$ cat config.mk
export PLATFORM = ihp-sg13g2
export DESIGN_NAME = chisq_units_merge_fsm_flat
export DESIGN_NICKNAME = d
export VERILOG_FILES = /design/src/rtl/chisq_units_merge_fsm_pkg.sv /design/src/rtl/chisq_units_merge_fsm_if.sv /design/src/rtl/chisq_res_fifo.sv /design/src/rtl/chisq_units_merge_fsm.sv /design/src/flat_wrapper.sv
export SDC_FILE = /design/constraint.sdc
export NUM_CORES = 1
export LEC_CHECK = 0
export BUFFER_PORTS_ARGS = -buffer_cell sg13g2_buf_2
export CORE_ASPECT_RATIO = 0.7
export CORE_MARGIN = 20
export CORE_UTILIZATION = 60
export DETAILED_ROUTE_END_ITERATION = 12
export PLACE_DENSITY = 0.8
export SKIP_LAST_GASP = 1
export SYNTH_ARGS = -nofsm -noshare
export SYNTH_HDL_FRONTEND = slang
export SYNTH_HIERARCHICAL = 1
export SYNTH_SLANG_ARGS = --single-unit
$ cat constraint.sdc
create_clock -name clock -period 2.1 [get_ports clock]
set_input_delay 0.315 -clock clock [delete_from_list [all_inputs] [get_ports clock]]
set_output_delay 0.315 -clock clock [all_outputs]
set_load 0.05 [all_outputs]
$ cat src/rtl/chisq_units_merge_fsm_pkg.sv
// chisq_units_merge_fsm_pkg: selector encodings shared with the round-robin distributor
package chisq_units_merge_fsm_pkg;
    localparam int NUM_UNITS = 3;
    typedef enum logic [1:0] {SEL1 = 2'b00, SEL2 = 2'b01, SEL3 = 2'b10} sel_state_t;
    function automatic sel_state_t next_sel(input sel_state_t s);
        return s == SEL1 ? SEL2 : s == SEL2 ? SEL3 : SEL1;
    endfunction
endpackage

$ cat src/rtl/chisq_units_merge_fsm_if.sv
// chisq_units_merge_fsm_if: per-unit result inputs and merged output stream
interface chisq_units_merge_fsm_if #(parameter int W = 32);
    import chisq_units_merge_fsm_pkg::*;
    logic [NUM_UNITS-1:0]   res_valid;
    logic [NUM_UNITS*W-1:0] res_data;
    logic [NUM_UNITS-1:0]   res_ev;
    logic [NUM_UNITS-1:0]   almost_full;
    logic [W-1:0]           out_data;
    logic                   out_ev;
    logic                   out_valid;
    logic                   out_ready;
    logic [1:0]             sel_unit_out;
    logic [NUM_UNITS-1:0]   ovf;
    modport master (
        output res_valid, res_data, res_ev, out_ready,
        input  almost_full, out_data, out_ev, out_valid, sel_unit_out, ovf
    );
    modport slave (
        input  res_valid, res_data, res_ev, out_ready,
        output almost_full, out_data, out_ev, out_valid, sel_unit_out, ovf
    );
endinterface

$ cat src/rtl/chisq_res_fifo.sv
// chisq_res_fifo: per-unit result FIFO; writes to a full FIFO are dropped, a word written while empty pops next cycle
module chisq_res_fifo #(
    parameter int WIDTH     = 33,
    parameter int DEPTH     = 16,
    parameter int AF_THRESH = 12
) (
    input  logic                       clock,
    input  logic                       reset,
    input  logic                       wr_en,
    input  logic [WIDTH-1:0]           wr_data,
    input  logic                       rd_en,
    output logic [WIDTH-1:0]           rd_data,
    output logic                       full,
    output logic                       empty,
    output logic [$clog2(DEPTH):0]     count,
    output logic                       almost_full
);
    localparam int AW = $clog2(DEPTH);
    localparam logic [AW:0] FULL_CNT = (AW+1)'(DEPTH);
    localparam logic [AW:0] AF_CNT   = (AW+1)'(AF_THRESH);
    logic [WIDTH-1:0] mem [DEPTH];
    logic [AW-1:0]    wr_ptr, rd_ptr;
    logic             do_wr, do_rd;
    logic [AW:0]      count_nxt;
    always_comb begin
        full      = count == FULL_CNT;
        empty     = count == '0;
        do_wr     = wr_en && !full;
        do_rd     = rd_en && !empty;
        count_nxt = count + (AW+1)'(do_wr) - (AW+1)'(do_rd);
        rd_data   = mem[rd_ptr];
    end
    always_ff @(posedge clock) begin
        if (reset) begin
            wr_ptr      <= '0;
            rd_ptr      <= '0;
            count       <= '0;
            almost_full <= 1'b0;
        end else begin
            wr_ptr      <= do_wr ? wr_ptr + AW'(1) : wr_ptr;
            rd_ptr      <= do_rd ? rd_ptr + AW'(1) : rd_ptr;
            count       <= count_nxt;
            almost_full <= count_nxt >= AF_CNT;
        end
    end
    always_ff @(posedge clock) begin
        if (do_wr) mem[wr_ptr] <= wr_data;
    end
endmodule

$ cat src/rtl/chisq_units_merge_fsm.sv
// chisq_units_merge_fsm: re-serialises three units' result streams in round-robin event order
module chisq_units_merge_fsm
    import chisq_units_merge_fsm_pkg::*;
#(
    parameter int W         = 32,
    parameter int DEPTH     = 16,
    parameter int AF_THRESH = 12
) (
    input logic                    clock,
    input logic                    reset,
    chisq_units_merge_fsm_if.slave bus
);
    localparam int AW = $clog2(DEPTH);
    sel_state_t           state;
    logic [1:0]           cur;
    logic [NUM_UNITS-1:0] full, empty, pop, ovf_q;
    logic [W:0]           head [NUM_UNITS];
    logic [AW:0]          count [NUM_UNITS];
    logic [W:0]           head_sel;
    logic                 do_pop, out_valid_q, out_ev_q;
    logic [W-1:0]         out_data_q;
    assign cur      = state;
    assign head_sel = cur == 2'd1 ? head[1] : cur == 2'd2 ? head[2] : head[0];
    assign do_pop   = |pop;
    for (genvar u = 0; u < NUM_UNITS; u++) begin : g_unit
        assign pop[u] = cur == 2'(u) && !empty[u] && (!out_valid_q || bus.out_ready);
        chisq_res_fifo #(.WIDTH(W + 1), .DEPTH(DEPTH), .AF_THRESH(AF_THRESH)) u_fifo (
            .clock      (clock),
            .reset      (reset),
            .wr_en      (bus.res_valid[u]),
            .wr_data    ({bus.res_ev[u], bus.res_data[u*W +: W]}),
            .rd_en      (pop[u]),
            .rd_data    (head[u]),
            .full       (full[u]),
            .empty      (empty[u]),
            .count      (count[u]),
            .almost_full(bus.almost_full[u])
        );
        a_empty_count: assert property (@(posedge clock) disable iff (reset) empty[u] == (count[u] == '0));
    end
    // State only advances once the end-of-event word has been taken into the output register
    always_ff @(posedge clock) begin
        if (reset) begin
            state       <= SEL1;
            out_valid_q <= 1'b0;
            out_data_q  <= '0;
            out_ev_q    <= 1'b0;
            ovf_q       <= '0;
        end else begin
            ovf_q       <= ovf_q | (bus.res_valid & full);
            out_valid_q <= do_pop ? 1'b1 : out_valid_q && !bus.out_ready;
            out_data_q  <= do_pop ? head_sel[W-1:0] : out_data_q;
            out_ev_q    <= do_pop ? head_sel[W] : out_ev_q;
            state       <= !(state inside {SEL1, SEL2, SEL3}) ? SEL1 :
                           (do_pop && head_sel[W]) ? next_sel(state) : state;
        end
    end
    assign bus.out_valid    = out_valid_q;
    assign bus.out_data     = out_data_q;
    assign bus.out_ev       = out_ev_q;
    assign bus.sel_unit_out = cur;
    assign bus.ovf          = ovf_q;
endmodule

$ cat src/flat_wrapper.sv
// flat-port wrapper written by rule: the top's interface ports become plain ports
module chisq_units_merge_fsm_flat import chisq_units_merge_fsm_pkg::*;
#(
    parameter int W         = 32,
    parameter int DEPTH     = 16,
    parameter int AF_THRESH = 12
)
  (clock, reset, bus_res_valid, bus_res_data, bus_res_ev, bus_out_ready, bus_almost_full, bus_out_data, bus_out_ev, bus_out_valid, bus_sel_unit_out, bus_ovf);
  chisq_units_merge_fsm_if #(.W(W)) bus_i ();
  input logic clock;
  input logic reset;
  input wire logic [$bits(bus_i.res_valid)-1:0] bus_res_valid;
  input wire logic [$bits(bus_i.res_data)-1:0] bus_res_data;
  input wire logic [$bits(bus_i.res_ev)-1:0] bus_res_ev;
  input wire logic [$bits(bus_i.out_ready)-1:0] bus_out_ready;
  output wire logic [$bits(bus_i.almost_full)-1:0] bus_almost_full;
  output wire logic [$bits(bus_i.out_data)-1:0] bus_out_data;
  output wire logic [$bits(bus_i.out_ev)-1:0] bus_out_ev;
  output wire logic [$bits(bus_i.out_valid)-1:0] bus_out_valid;
  output wire logic [$bits(bus_i.sel_unit_out)-1:0] bus_sel_unit_out;
  output wire logic [$bits(bus_i.ovf)-1:0] bus_ovf;
  assign bus_i.res_valid = bus_res_valid;
  assign bus_i.res_data = bus_res_data;
  assign bus_i.res_ev = bus_res_ev;
  assign bus_i.out_ready = bus_out_ready;
  assign bus_almost_full = bus_i.almost_full;
  assign bus_out_data = bus_i.out_data;
  assign bus_out_ev = bus_i.out_ev;
  assign bus_out_valid = bus_i.out_valid;
  assign bus_sel_unit_out = bus_i.sel_unit_out;
  assign bus_ovf = bus_i.ovf;
  chisq_units_merge_fsm #(.W(W), .DEPTH(DEPTH), .AF_THRESH(AF_THRESH)) u_core (.clock(clock), .reset(reset), .bus(bus_i));
endmodule
---- After elaboration in Yosys (flattened, before gate mapping) ----
Memories as Yosys holds them, arrays and structs flattened. A register that Yosys moved wholly into a read port is not among the register bits.
Cells that the tools add are included.
word-level totals
  register bits after elaboration ......... 81
  latch bits .............................. 0
  bits in writable memories ............... 1584
  bits in read-only memories .............. 0
  input bits .............................. 105
  output and inout bits ................... 42
  word-level logic and storage cells ...... 90
  memories ................................ 3
memory list
  memory                       depth  bits a word  read ports  clocked after Yosys merged registers in  wr ports  line                  source
  u_core.g_unit[0].u_fifo.mem  16     33           1           1                                        1         chisq_res_fifo.sv:21  logic [WIDTH-1:0] mem [DEPTH];
  u_core.g_unit[1].u_fifo.mem  16     33           1           1                                        1         chisq_res_fifo.sv:21
  u_core.g_unit[2].u_fifo.mem  16     33           1           1                                        1         chisq_res_fifo.sv:21
cells by class
  add/subtract/negate cells ............... 12
  multiply operators ...................... 0
  divide/modulo/power cells ............... 0
  magnitude comparators ................... 3
  equal/unequal tests ..................... 5
  shift operators ......................... 0
  muxes and demuxes ....................... 17
  bitwise operators ....................... 3
  reduce and logical (&&, ||, !) cells .... 30
operators with widths
  operator               count
  $mux W33               2
  $add A4 B1 Y4 const B  6
  $mux W4                6
  $add A5 B1 Y5          3
  $eq A5 B5 Y1 const B   3
  $ge A5 B4 Y1 const B   3
  $logic_not A5 Y1       3
  $sub A5 B1 Y5          3
  $logic_and A1 B1 Y1    14
  $logic_not A1 Y1       8
  $mux W1                7
  $mux W2                2
  $and A3 B3 Y3          1
  $or A3 B3 Y3           1
  $reduce_bool A3 Y1     1
  $reduce_or A3 Y1       1
  $eq A2 B1 Y1 const B   1
  $eq A2 B2 Y1 const B   1
  $logic_not A2 Y1       1
  $reduce_or A2 Y1       1
  $logic_or A1 B1 Y1     1
  $not A1 Y1             1

---- Logic depth before layout (Yosys ltp) ----
Gate-level depths: netlist of the first run.
  word-level depth ........................ 7
  mapped depth ............................ 14
  gate-level depth less buffers ........... 10

---- Cells and area by module ----
The synthesis of the first run kept the hierarchy.
modules (own cells, without submodules)
  module                                        instances  cells each  area an instance (um^2)  seq. area each (um^2)
  chisq_res_fifo (u_core.g_unit[1].u_fifo ...)  2          1608        46727.3                  26747.9
  chisq_res_fifo (u_core.g_unit[0].u_fifo)      1          1608        46725.5                  26747.9
  chisq_units_merge_fsm                         1          293         5127.5                   1910.6

---- Least setup slack after synthesis of the first run ----
Ideal clock, no wire load.
  path type ............................... register to register
  start point ............................. register u_core.state[0], in the netlist u_core/bus.sel_unit_out[0]
  end point ............................... register u_core.g_unit[1].u_fifo.count[2]
  library setup time ...................... 122 ps
  arrival ................................. 1590 ps
  required time ........................... 1978 ps
  slack ................................... 388 ps
  stages on the path, launching flop included .. 12
  buffers on the path ..................... 4
  period minus slack after synthesis ...... 1712 ps
  cells stage by stage .................... dfrbpq_1 buf_8 buf_4 buf_2 inv_1 nor4_1 buf_2 nor2b_1 and3_1 a21oi_1 xnor2_1 nor2_1
between the ends
  longest elaborated chain between the ends .. 5
RTL lines
  what                              line                         source
  start: declaration                chisq_units_merge_fsm.sv:14  sel_state_t state;
  start signal: assignment          chisq_units_merge_fsm.sv:54  state <= !(state inside {SEL1, SEL2, SEL3}) ? SEL1 :
  $eq A2 B1 Y1                      chisq_units_merge_fsm.sv:26  assign pop[u] = cur == 2'(u) && !empty[u] && (!out_valid_q || bus.out_ready);
  $logic_and A1 B1 Y1 (2 in a row)  chisq_units_merge_fsm.sv:26
  named net u_core.pop[1]           chisq_units_merge_fsm.sv:16  logic [NUM_UNITS-1:0] full, empty, pop, ovf_q;
  $logic_and A1 B1 Y1               chisq_res_fifo.sv:29         do_rd = rd_en && !empty;
  $sub A5 B1 Y5                     chisq_res_fifo.sv:30         count_nxt = count + (AW+1)'(do_wr) - (AW+1)'(do_rd);
  end signal: assignment            chisq_res_fifo.sv:42         count <= count_nxt;
  end: declaration                  chisq_res_fifo.sv:15         output logic [$clog2(DEPTH):0] count,
The timed path passes the listed nets, and every way through them passes these cells.
A chain may end at the register's enable or synchronous reset.

==> results of run 1 <==
[sequential cells by signal, summed over array words and instances, names as in the netlist, named ones only]
register,flops
u_core/bus.ovf,3
u_core/bus.sel_unit_out,2
u_core/g_unit.u_fifo/rd_ptr,12
u_core/bus.out_ev,1
u_core/bus.out_valid,1
u_core/g_unit.u_fifo/count,15
u_core/g_unit.u_fifo/almost_full,3
u_core/bus.out_data,32
u_core/g_unit.u_fifo/mem,1584
u_core/g_unit.u_fifo/wr_ptr,12
[worst max-delay path: stages (launching register included)]
cell      delay [ps]
dfrbpq_1         250
buf_2            160
buf_1            320
mux4_1           330
a22oi_1          150
nand2_1          280
mux2_1           180
mux2_1           130
nand3_1           50
a21oi_1           60
[metal layers]
layer | global-route usage [%] | vias up | share of wire (%)
Metal1 | - | 23600 | -
Metal2 | 27.3 | 21700 | 48
Metal3 | 22.6 | 618 | 50
Metal4 | 0.148 | 23 | 1.5
Metal5 | 0.0247 | - | 0.13
[logic make-up after synthesis]
kind of cell | share of synthesized area [%]
muxes | 31.5
and+or+nand+nor | 2.30
other | 0.0200
buffers and inverters | 7.13
xor gates and xnor gates | 0.330
AOI/OAI and AO/OA | 2.21
DFF | 56.5
[cell type report]
cell class,count,area [um2],area share (%)
sequential,1677,82200,48.5
multi-input combinational,2804,52800,31.1
tie,1677,12200,7.18
timing repair buffer,1023,9830,5.80
antenna,1,5.44,0.00321
clock buffer,274,12400,7.32
inverter,17,109,0.0642
[synth_stat cells, types with 18 or more instances]
library cell,count,share of area (%)
a22oi_1,201,1.5
nand3_1,51,0.32
o21ai_1,45,0.28
mux4_1,396,10
xor2_1,18,0.18
buf_2,90,0.56
buf_8,112,1.8
a21oi_1,52,0.32
mux2_1,1689,21
nor2_1,67,0.33
nor2_2,21,0.16
buf_4,34,0.34
buf_1,286,1.4
buf_16,93,2.9
nand2_1,127,0.63
dfrbpq_1,1677,57
[worst max-delay path by stage]
stage	start	endpoint	slack, ps	cells past startpoint
floorplan	u_core/bus.sel_unit_out[0]	u_core/g_unit[1].u_fifo/count[2]	390	11
global placement	flop	u_core/bus.out_data[22]	120	9
detailed placement	flop	u_core/bus.out_data[23]	90	9
CTS	flop	u_core/bus.out_data[23]	90	9
global route	flop	u_core/bus.out_data[23]	4	9
finish	flop	u_core/bus.out_data[23]	60	9
[where the power goes]
group	internal, mW	switching, mW
registers	47.8	1.40
logic	5.22	5.08
clock network	18.9	9.62
==> flow_metrics.env, run 1 <==
export IMPL_gp_congestion=0.480
export IMPL_tns_ps=0
export IMPL_path_class="flop to flop"
export IMPL_synth_cell_area_um2=145000
export IMPL_dieWidth_um=628
export IMPL_fin_area_um2=169000
export IMPL_power_leakage_nw=5730
export IMPL_critPathArrivalTime_ps=2360
export IMPL_clkSlewWorstSetupHoldPaths_ps=20
export IMPL_fin_nets=7564
export IMPL_cts_setup_buffers=0
export IMPL_rr_worst_depth=9
export IMPL_grt_setup_unrepaired="no"
export IMPL_cts_hold_buf=51
export IMPL_rr_endpoint="u_core/bus.out_data[23]"
export IMPL_min_path_type="input port to flop"
export IMPL_routed_wl_um=278000
export IMPL_setup_violations=0
export IMPL_cts_htree_levels=5
export IMPL_ys_seq_area_share_pct=56.5
export IMPL_drv_fanout=1
export IMPL_drt_first_pass_iters=5
export IMPL_synth_cells=5117
export IMPL_vias=46000
export IMPL_min_from="bus_res_data[75]"
export IMPL_cellPowerDensity_nw_per_um2=519
export IMPL_ys_warn_count=7
export IMPL_power_total_mw=88.0
export IMPL_violations="max-fanout violations"
export IMPL_status="finished, violations left"
export IMPL_worst_pin_slew_ps=528
export IMPL_dpl_cell_count=7144
export IMPL_cts_buffers=259
export IMPL_ys_ff_latch=1677
export IMPL_ys_flop_type="dfrbpq_1"
export IMPL_grt_pass1_vias=51000
export IMPL_r2r_setup_slack_ps=60
export IMPL_post_drt_wl_per_cell_um=37.2
export IMPL_ios=147
export IMPL_start_util_pct=60.5
export IMPL_slew_headroom_pct=78.9
export IMPL_clockBufferDepth=4
export IMPL_final_hold_viol_count=0
export IMPL_grt_pass1_wl_um=410000
export IMPL_dp_slack_ps=90.3
export IMPL_post_cts_resized=0
export IMPL_clock_fmax_mhz=491
export IMPL_ys_types=38
export IMPL_fin_skew_ps=16.8
export IMPL_cp_start_kind="flop"
export IMPL_end_kind="flop"
export IMPL_drive_gt1_share_pct=10.2
export IMPL_cp_data_required_time_ps=2420
export IMPL_io_buffers=146
export IMPL_worstPathMaxFanout=7
export IMPL_core_um2=240000
export IMPL_gr_usage_all_layers_pct=12.4
export IMPL_clock_latency_ps=450
export IMPL_dieArea_um2=284000
export IMPL_grt_overflow_total=0
export IMPL_setup_ws_ps=62.7
export IMPL_grt_max_degree=17
export IMPL_fillCellCount=9357
export IMPL_final_cells=7473
export IMPL_routed_wl_metal4_um=4170
export IMPL_cap_violations=0
export IMPL_final_util_pct=70.6
export IMPL_wl_metal3_um=139000
export IMPL_layout_common_cells="mux2_1, dfrbpq_1, tiehi, buf_1, mux4_1"
export IMPL_whs_endpoint="u_core/g_unit[2].u_fifo/mem[3][11]"
export IMPL_viasPerCell=6.15
export IMPL_root_buffer="buf_16"
export IMPL_post_dp_hpwl_um=212000
export IMPL_drc=0
export IMPL_drtAntennaViolNets=0
export IMPL_cts_sinks=1677
export IMPL_holdPathStages=2
export IMPL_die_y_um=452
export IMPL_hold_slack_ps=93.0
export IMPL_avgSynthCellArea_um2=28.4
export IMPL_finalCritPeriodShare_pct=97.0
export IMPL_post_route_min_period_ps=2040
export IMPL_num_rows=108
export IMPL_metal2_length_um=135000
export IMPL_final_common_cell="mux2_1"
export IMPL_nWellTaps=0
export IMPL_area_delta_synth_final_pct=16.6
export IMPL_ir_drop_uv=11100
export IMPL_dpl_cell_area_um2=156000
export IMPL_tritoncts="built"
export IMPL_grt_antenna_before_repair=0
export IMPL_slew_violations=0
export IMPL_first_iter_violations=2210
No activity file was read; power rests on OpenSTA's default activity.
==> run 2, diff against run 1 <==
Settings changed: CORE_ASPECT_RATIO 0.7 to 1.75.
Clock period 2.1 ns to 2.3 ns, I/O delays scaled along.
==> flow_metrics.env, run 2 (same netlist as run 1, synthesis figures left out) <==
export IMPL_status="finished, violations left"
export IMPL_violations="max-fanout violations"
export IMPL_critical_path_cell_chain="buf_8 -> buf_4 -> buf_4 -> mux4_1 -> a22oi_1 -> nand2_1 -> buf_2 -> mux2_1 -> mux2_1 -> nand3_1 -> a21oi_1"
export IMPL_clkSlewWorstSetupHoldPaths_ps=30
export IMPL_final_cells=7421
export IMPL_rr_worst_depth=11
export IMPL_io_buffers=146
export IMPL_power_frac_seq_pct=56.0
export IMPL_cts_htree_levels=5
export IMPL_cts_sinks=1677
export IMPL_setup_ws_ps=155
export IMPL_swShare_pct=18.2
export IMPL_root_buffer="buf_16"
export IMPL_final_common_cell="mux2_1"
export IMPL_tritoncts="built"
export IMPL_ir_drop_uv=27100
export IMPL_layout_common_cells="mux2_1, dfrbpq_1, tiehi, buf_1, mux4_1"
export IMPL_largest_reg_flops=1584
export IMPL_final_hold_viol_count=0
export IMPL_fin_nets=7511
export IMPL_cp_data_required_time_ps=2620
export IMPL_cp_start_kind="flop"
export IMPL_regMostFlops="u_core/g_unit.u_fifo/mem"
export IMPL_critical_path_max_stage_delay_ps=320
export IMPL_worst_pin_slew_ps=524
export IMPL_clock_fmax_mhz=466
export IMPL_min_path_type="input port to flop"
export IMPL_die_y_um=691
export IMPL_post_route_min_period_ps=2140
export IMPL_dp_slack_ps=133
export IMPL_core_um2=240000
export IMPL_gr_usage_all_layers_pct=12.7
export IMPL_drt_first_pass_iters=5
export IMPL_nWellTaps=0
export IMPL_clockPowerShare_pct=32.5
export IMPL_vias=47600
export IMPL_rr_endpoint="u_core/bus.out_data[16]"
export IMPL_first_iter_violations=2765
export IMPL_finalCritPeriodShare_pct=93.3
export IMPL_drc=0
export IMPL_hold_slack_ps=108
export IMPL_path_class="flop to flop"
export IMPL_setup_violations=0
export IMPL_power_leakage_nw=5750
export IMPL_grt_pass1_vias=50300
export IMPL_clock_latency_ps=450
export IMPL_switchingPower_mw=14.6
export IMPL_r2r_setup_slack_ps=160
export IMPL_combPwrFrac_pct=11.5
export IMPL_num_rows=171
export IMPL_grt_antenna_before_repair=9
export IMPL_grt_setup_unrepaired="no"
export IMPL_critPathArrivalTime_ps=2460
export IMPL_dpl_cell_area_um2=156000
export IMPL_register_area_um2=82200
export IMPL_worstPathMaxFanout=8
export IMPL_dieWidth_um=412
export IMPL_cap_violations=0
export IMPL_ios=147
export IMPL_post_drt_wl_per_cell_um=38.5
export IMPL_viasPerCell=6.41
export IMPL_p_int_mw=65.6
export IMPL_whs_endpoint="u_core/g_unit[2].u_fifo/mem[13][6]"
export IMPL_start_util_pct=60.5
export IMPL_cts_setup_buffers=0
export IMPL_slew_headroom_pct=79.1
export IMPL_min_from="bus_res_data[70]"
export IMPL_grt_max_degree=17
export IMPL_holdPathStages=2
export IMPL_drv_fanout=1
export IMPL_gp_congestion=0.500
export IMPL_dieArea_um2=285000
export IMPL_grt_overflow_total=0
export IMPL_post_dp_hpwl_um=216000
export IMPL_drive_gt1_share_pct=10.1
export IMPL_dpl_cell_count=7118
export IMPL_end_kind="flop"
export IMPL_cts_buffers=259
export IMPL_fin_skew_ps=14.2
export IMPL_cellPowerDensity_nw_per_um2=476
export IMPL_area_delta_synth_final_pct=15.9
export IMPL_grt_pass1_wl_um=414000
export IMPL_clockBufferDepth=4
export IMPL_multiInputGateArea_um2=52800
export IMPL_routed_wl_um=286000
export IMPL_slew_violations=0
export IMPL_fillCellCount=9533
export IMPL_fin_area_um2=168000
export IMPL_drtAntennaViolNets=0
export IMPL_cp_slowest_cell="dfrbpq_1"
export IMPL_tns_ps=0
[run 2: area by class of cell]
type	count	area share [%]
diodes	2	0.00646
clock buffers	274	7.36
inverters	17	0.0646
multi-input cells	2804	31.3
flip-flops and latches	1677	48.8
tie cells	1677	7.22
repair buffers	970	5.24
[run 2: how the worst max path moves through the flow]
stage                                          start                                to  slack, ps  cells past startpoint
after detailed placement                        flop           u_core/bus.out_data[16]        130                     11
after CTS                                       flop           u_core/bus.out_data[11]        140                     11
after global routing                            flop           u_core/bus.out_data[26]         50                     10
after global placement                          flop           u_core/bus.out_data[26]        120                     10
final                                           flop           u_core/bus.out_data[16]        160                     11
after floorplan           u_core/bus.sel_unit_out[0]  u_core/g_unit[1].u_fifo/count[2]        590                     11
[run 2: critical path: cells and delay by family, from the launching register on]
family	cells	cell delay (ps)
AO/OA/AOI/OAI	2	200
AND/OR/NAND/NOR	2	350
flip-flops	1	320
buffers and inverters	4	660
multiplexers	3	490
[run 2: routing by layer]
| metal | routed length [um] | up-vias | GRT usage, % |
|---|---|---|---|
| Metal3 | 113000 | 1132 | 18.0 |
| Metal4 | 10700 | 12 | 0.426 |
| Metal5 | 82 | - | 0 |
| Metal1 | - | 23500 | - |
| Metal2 | 162000 | 22900 | 33.8 |
[run 2: metrics by stage]
stage               utilization, %  power [mW]
detailed placement            64.8        54.2
floorplan                        -        51.5
CTS                           70.1        80.1
finish                        70.1        80.2
global route                  70.1        82.0
global placement              64.8        54.0
[run 2: what timing repair did]
| item | 4_1_cts | 5_1_grt |
|---|---|---|
| setup endpoints to repair | 0 | 1 |
| hold buffers | 20 | 7 |
| gates resized for setup | 0 | 1 |
| hold endpoints to repair | 51 | 7 |
[run 2: power groups by stage]
| stage | Sequential (mW) | Combinational, mW | Clock (mW) |
|---|---|---|---|
| after floorplan | 45.0 | 6.54 | 0 |
| after global placement | 45.1 | 8.94 | 0 |
| after detailed placement | 45.2 | 9.03 | 0 |
| after CTS | 44.9 | 9.13 | 26.1 |
| after global routing | 45.1 | 9.88 | 27.1 |
| final | 44.9 | 9.23 | 26.1 |
==> run 3, diff against run 2 <==
Settings changed: ABC_AREA set to 1.
==> flow_metrics.env, run 3 <==
export IMPL_vias=75000
export IMPL_fin_skew_ps=30.5
export IMPL_ir_drop_uv=15400
export IMPL_final_hold_viol_count=0
export IMPL_drtAntennaViolNets=0
export IMPL_cts_buffers=259
export IMPL_fillCellCount=10800
export IMPL_core_um2=242000
export IMPL_grt_antenna_before_repair=5
export IMPL_avgSynthCellArea_um2=15.7
export IMPL_routed_wl_um=346000
export IMPL_grt_max_degree=17
export IMPL_synth_cells=9353
export IMPL_first_iter_violations=6620
export IMPL_yosys_area_top_type="dfrbpq_1"
export IMPL_synth_cell_area_um2=146000
export IMPL_slew_headroom_pct=76.3
export IMPL_io_buffers=146
export IMPL_worst_pin_slew_ps=595
export IMPL_dieWidth_um=413
export IMPL_synthTopCellsByArea="dfrbpq_1, o21ai_1, nand2_1, nand3_1, a21oi_1"
export IMPL_grt_pass1_vias=69200
export IMPL_end_kind="flop"
export IMPL_cts_htree_levels=5
export IMPL_grt_pass1_wl_um=515000
export IMPL_final_cells=12000
export IMPL_ys_types=32
export IMPL_drt_first_pass_iters=5
export IMPL_cellPowerDensity_nw_per_um2=457
export IMPL_ys_warn_count=7
export IMPL_layout_common_cells="o21ai_1, nand2_1, tiehi, dfrbpq_1, buf_1"
export IMPL_yosysMostFrequentCell="o21ai_1"
export IMPL_violations="max-fanout violations"
export IMPL_critPathArrivalTime_ps=2500
export IMPL_root_buffer="buf_16"
export IMPL_fin_nets=12100
export IMPL_area_delta_synth_final_pct=20.4
export IMPL_min_path_type="input port to flop"
export IMPL_drive_gt1_share_pct=6.10
export IMPL_start_util_pct=60.4
export IMPL_nWellTaps=0
export IMPL_setup_violations=0
export IMPL_cp_data_required_time_ps=2630
export IMPL_cts_sinks=1677
export IMPL_grt_overflow_total=0
export IMPL_path_class="flop to flop"
export IMPL_multiInputGateArea_um2=53000
export IMPL_gr_usage_all_layers_pct=15.2
export IMPL_post_drt_wl_per_cell_um=28.9
export IMPL_post_dp_hpwl_um=266000
export IMPL_drv_fanout=1
export IMPL_die_y_um=694
export IMPL_hold_slack_ps=96.5
export IMPL_clkSlewWorstSetupHoldPaths_ps=20
export IMPL_finalCritPeriodShare_pct=94.2
export IMPL_ys_flop_type="dfrbpq_1"
export IMPL_largest_reg_flops=1584
export IMPL_final_common_cell="o21ai_1"
export IMPL_synth_top_area_share_pct=56.1
export IMPL_post_route_min_period_ps=2170
export IMPL_ios=147
export IMPL_ys_ff_latch=1677
export IMPL_register_area_um2=82200
export IMPL_clock_fmax_mhz=461
export IMPL_viasPerCell=6.27
export IMPL_drc=0
export IMPL_slew_violations=0
export IMPL_clockBufferDepth=4
export IMPL_gp_congestion=0.535
export IMPL_grt_setup_unrepaired="yes"
export IMPL_dpl_cell_count=11600
export IMPL_num_rows=172
export IMPL_ys_seq_area_share_pct=56.1
export IMPL_synthTopCellsByCount="o21ai_1, nand2_1, dfrbpq_1"
export IMPL_cap_violations=0
export IMPL_cp_start_kind="flop"
export IMPL_regMostFlops="u_core/g_unit.u_fifo/mem"
export IMPL_worstPathMaxFanout=8
export IMPL_status="finished, violations left"
export IMPL_clock_latency_ps=460
export IMPL_dieArea_um2=287000
export IMPL_tritoncts="built"
export IMPL_power_leakage_nw=5240
[run 3: cell types whose count changed after synthesis, moves of 240 or more]
cell      previous run  this run
inv_1               14       642
mux4_1             396         0
mux2_1            1689        32
nand2b_1             6       246
nand3_1             51       839
nand2_1            127      2059
o21ai_1             45      2063
a21oi_1             52       606
[run 3: path summary, 6_finish.rpt]
path | slack, ps | from | end | depth (start not counted)
setup / recovery | 130 | flop | u_core/bus.out_data[31] | 14
hold / removal | 100 | bus_res_data[60] | u_core/g_unit[1].u_fifo/mem[15][28] | 3
setup reg to reg | 130 | flop | u_core/bus.out_data[31] | 14
hold reg to reg | 290 | u_core/g_unit[0].u_fifo/mem[10][1] | u_core/g_unit[0].u_fifo/mem[10][1] | 2
[run 3: cells by family (layout without fill, tap and decap cells)]
kind of cell	count (synthesis)	in the layout	synth area share, %
AOI/OAI and AO/OA	2707	2707	16.8
xor gates and xnor gates	9	9	0.0892
buffers and inverters	1471	2409	7.68
DFF	1677	1677	56.1
muxes	32	32	0.397
other	4	1678	0.0198
and+or+nand+nor	3453	3453	18.9
[run 3: power by group]
group / switching, mW / internal (mW)
clock network: 8.79 / 17.3
logic: 6.25 / 3.34
registers: 1.30 / 43.5
total: 16.3 / 64.1
[run 3: what timing repair did]
action,in CTS,in global routing
gates resized for setup,10,25
pin swaps,2,4
hold buffers,86,2
endpoints found under the hold margin,139,2
endpoints found under the setup margin,20,26
setup buffers,0,0
[run 3: layout make-up]
type	instances	share of cell area [%]
clock buffers	274	7.04
tie cells	1677	6.91
flip-flops and latches	1677	46.6
diodes	1	0.00309
repair buffers	1486	7.32
inverters	649	2.02
multi-input cells	6201	30.1
[run 3: critical path, stage by stage (launching register included)]
cell      delay [ps]
dfrbpq_2         230
inv_1             90
buf_8             90
buf_2            170
buf_4            180
buf_2            130
buf_2            130
nand2_1           60
nand3_1           40
and2_1           100
a21oi_1           60
a22oi_1          380
mux2_1           210
a21oi_1           70
a21oi_1           80
[run 3: routing by layer]
metal,wire (um),global-route usage (%)
Metal2,179000,41.1
Metal3,125000,19.5
Metal4,41200,2.34
Metal5,298,0.0106
[run 3: stage by stage]
stage	power (mW)	area (um2)	setup TNS, ps	util (%)	setup slack (ps)
2_1_floorplan	50.9	159000	0	-	845
3_3_place_gp	53.9	162000	-12.2	66.9	-12.2
3_5_place_dp	54.3	162000	-756	66.9	-316
4_1_cts	80.3	176000	-135	72.6	-86.4
5_1_grt	82.7	176000	-114	72.7	-73.1
6_report	80.5	176000	0	72.7	132
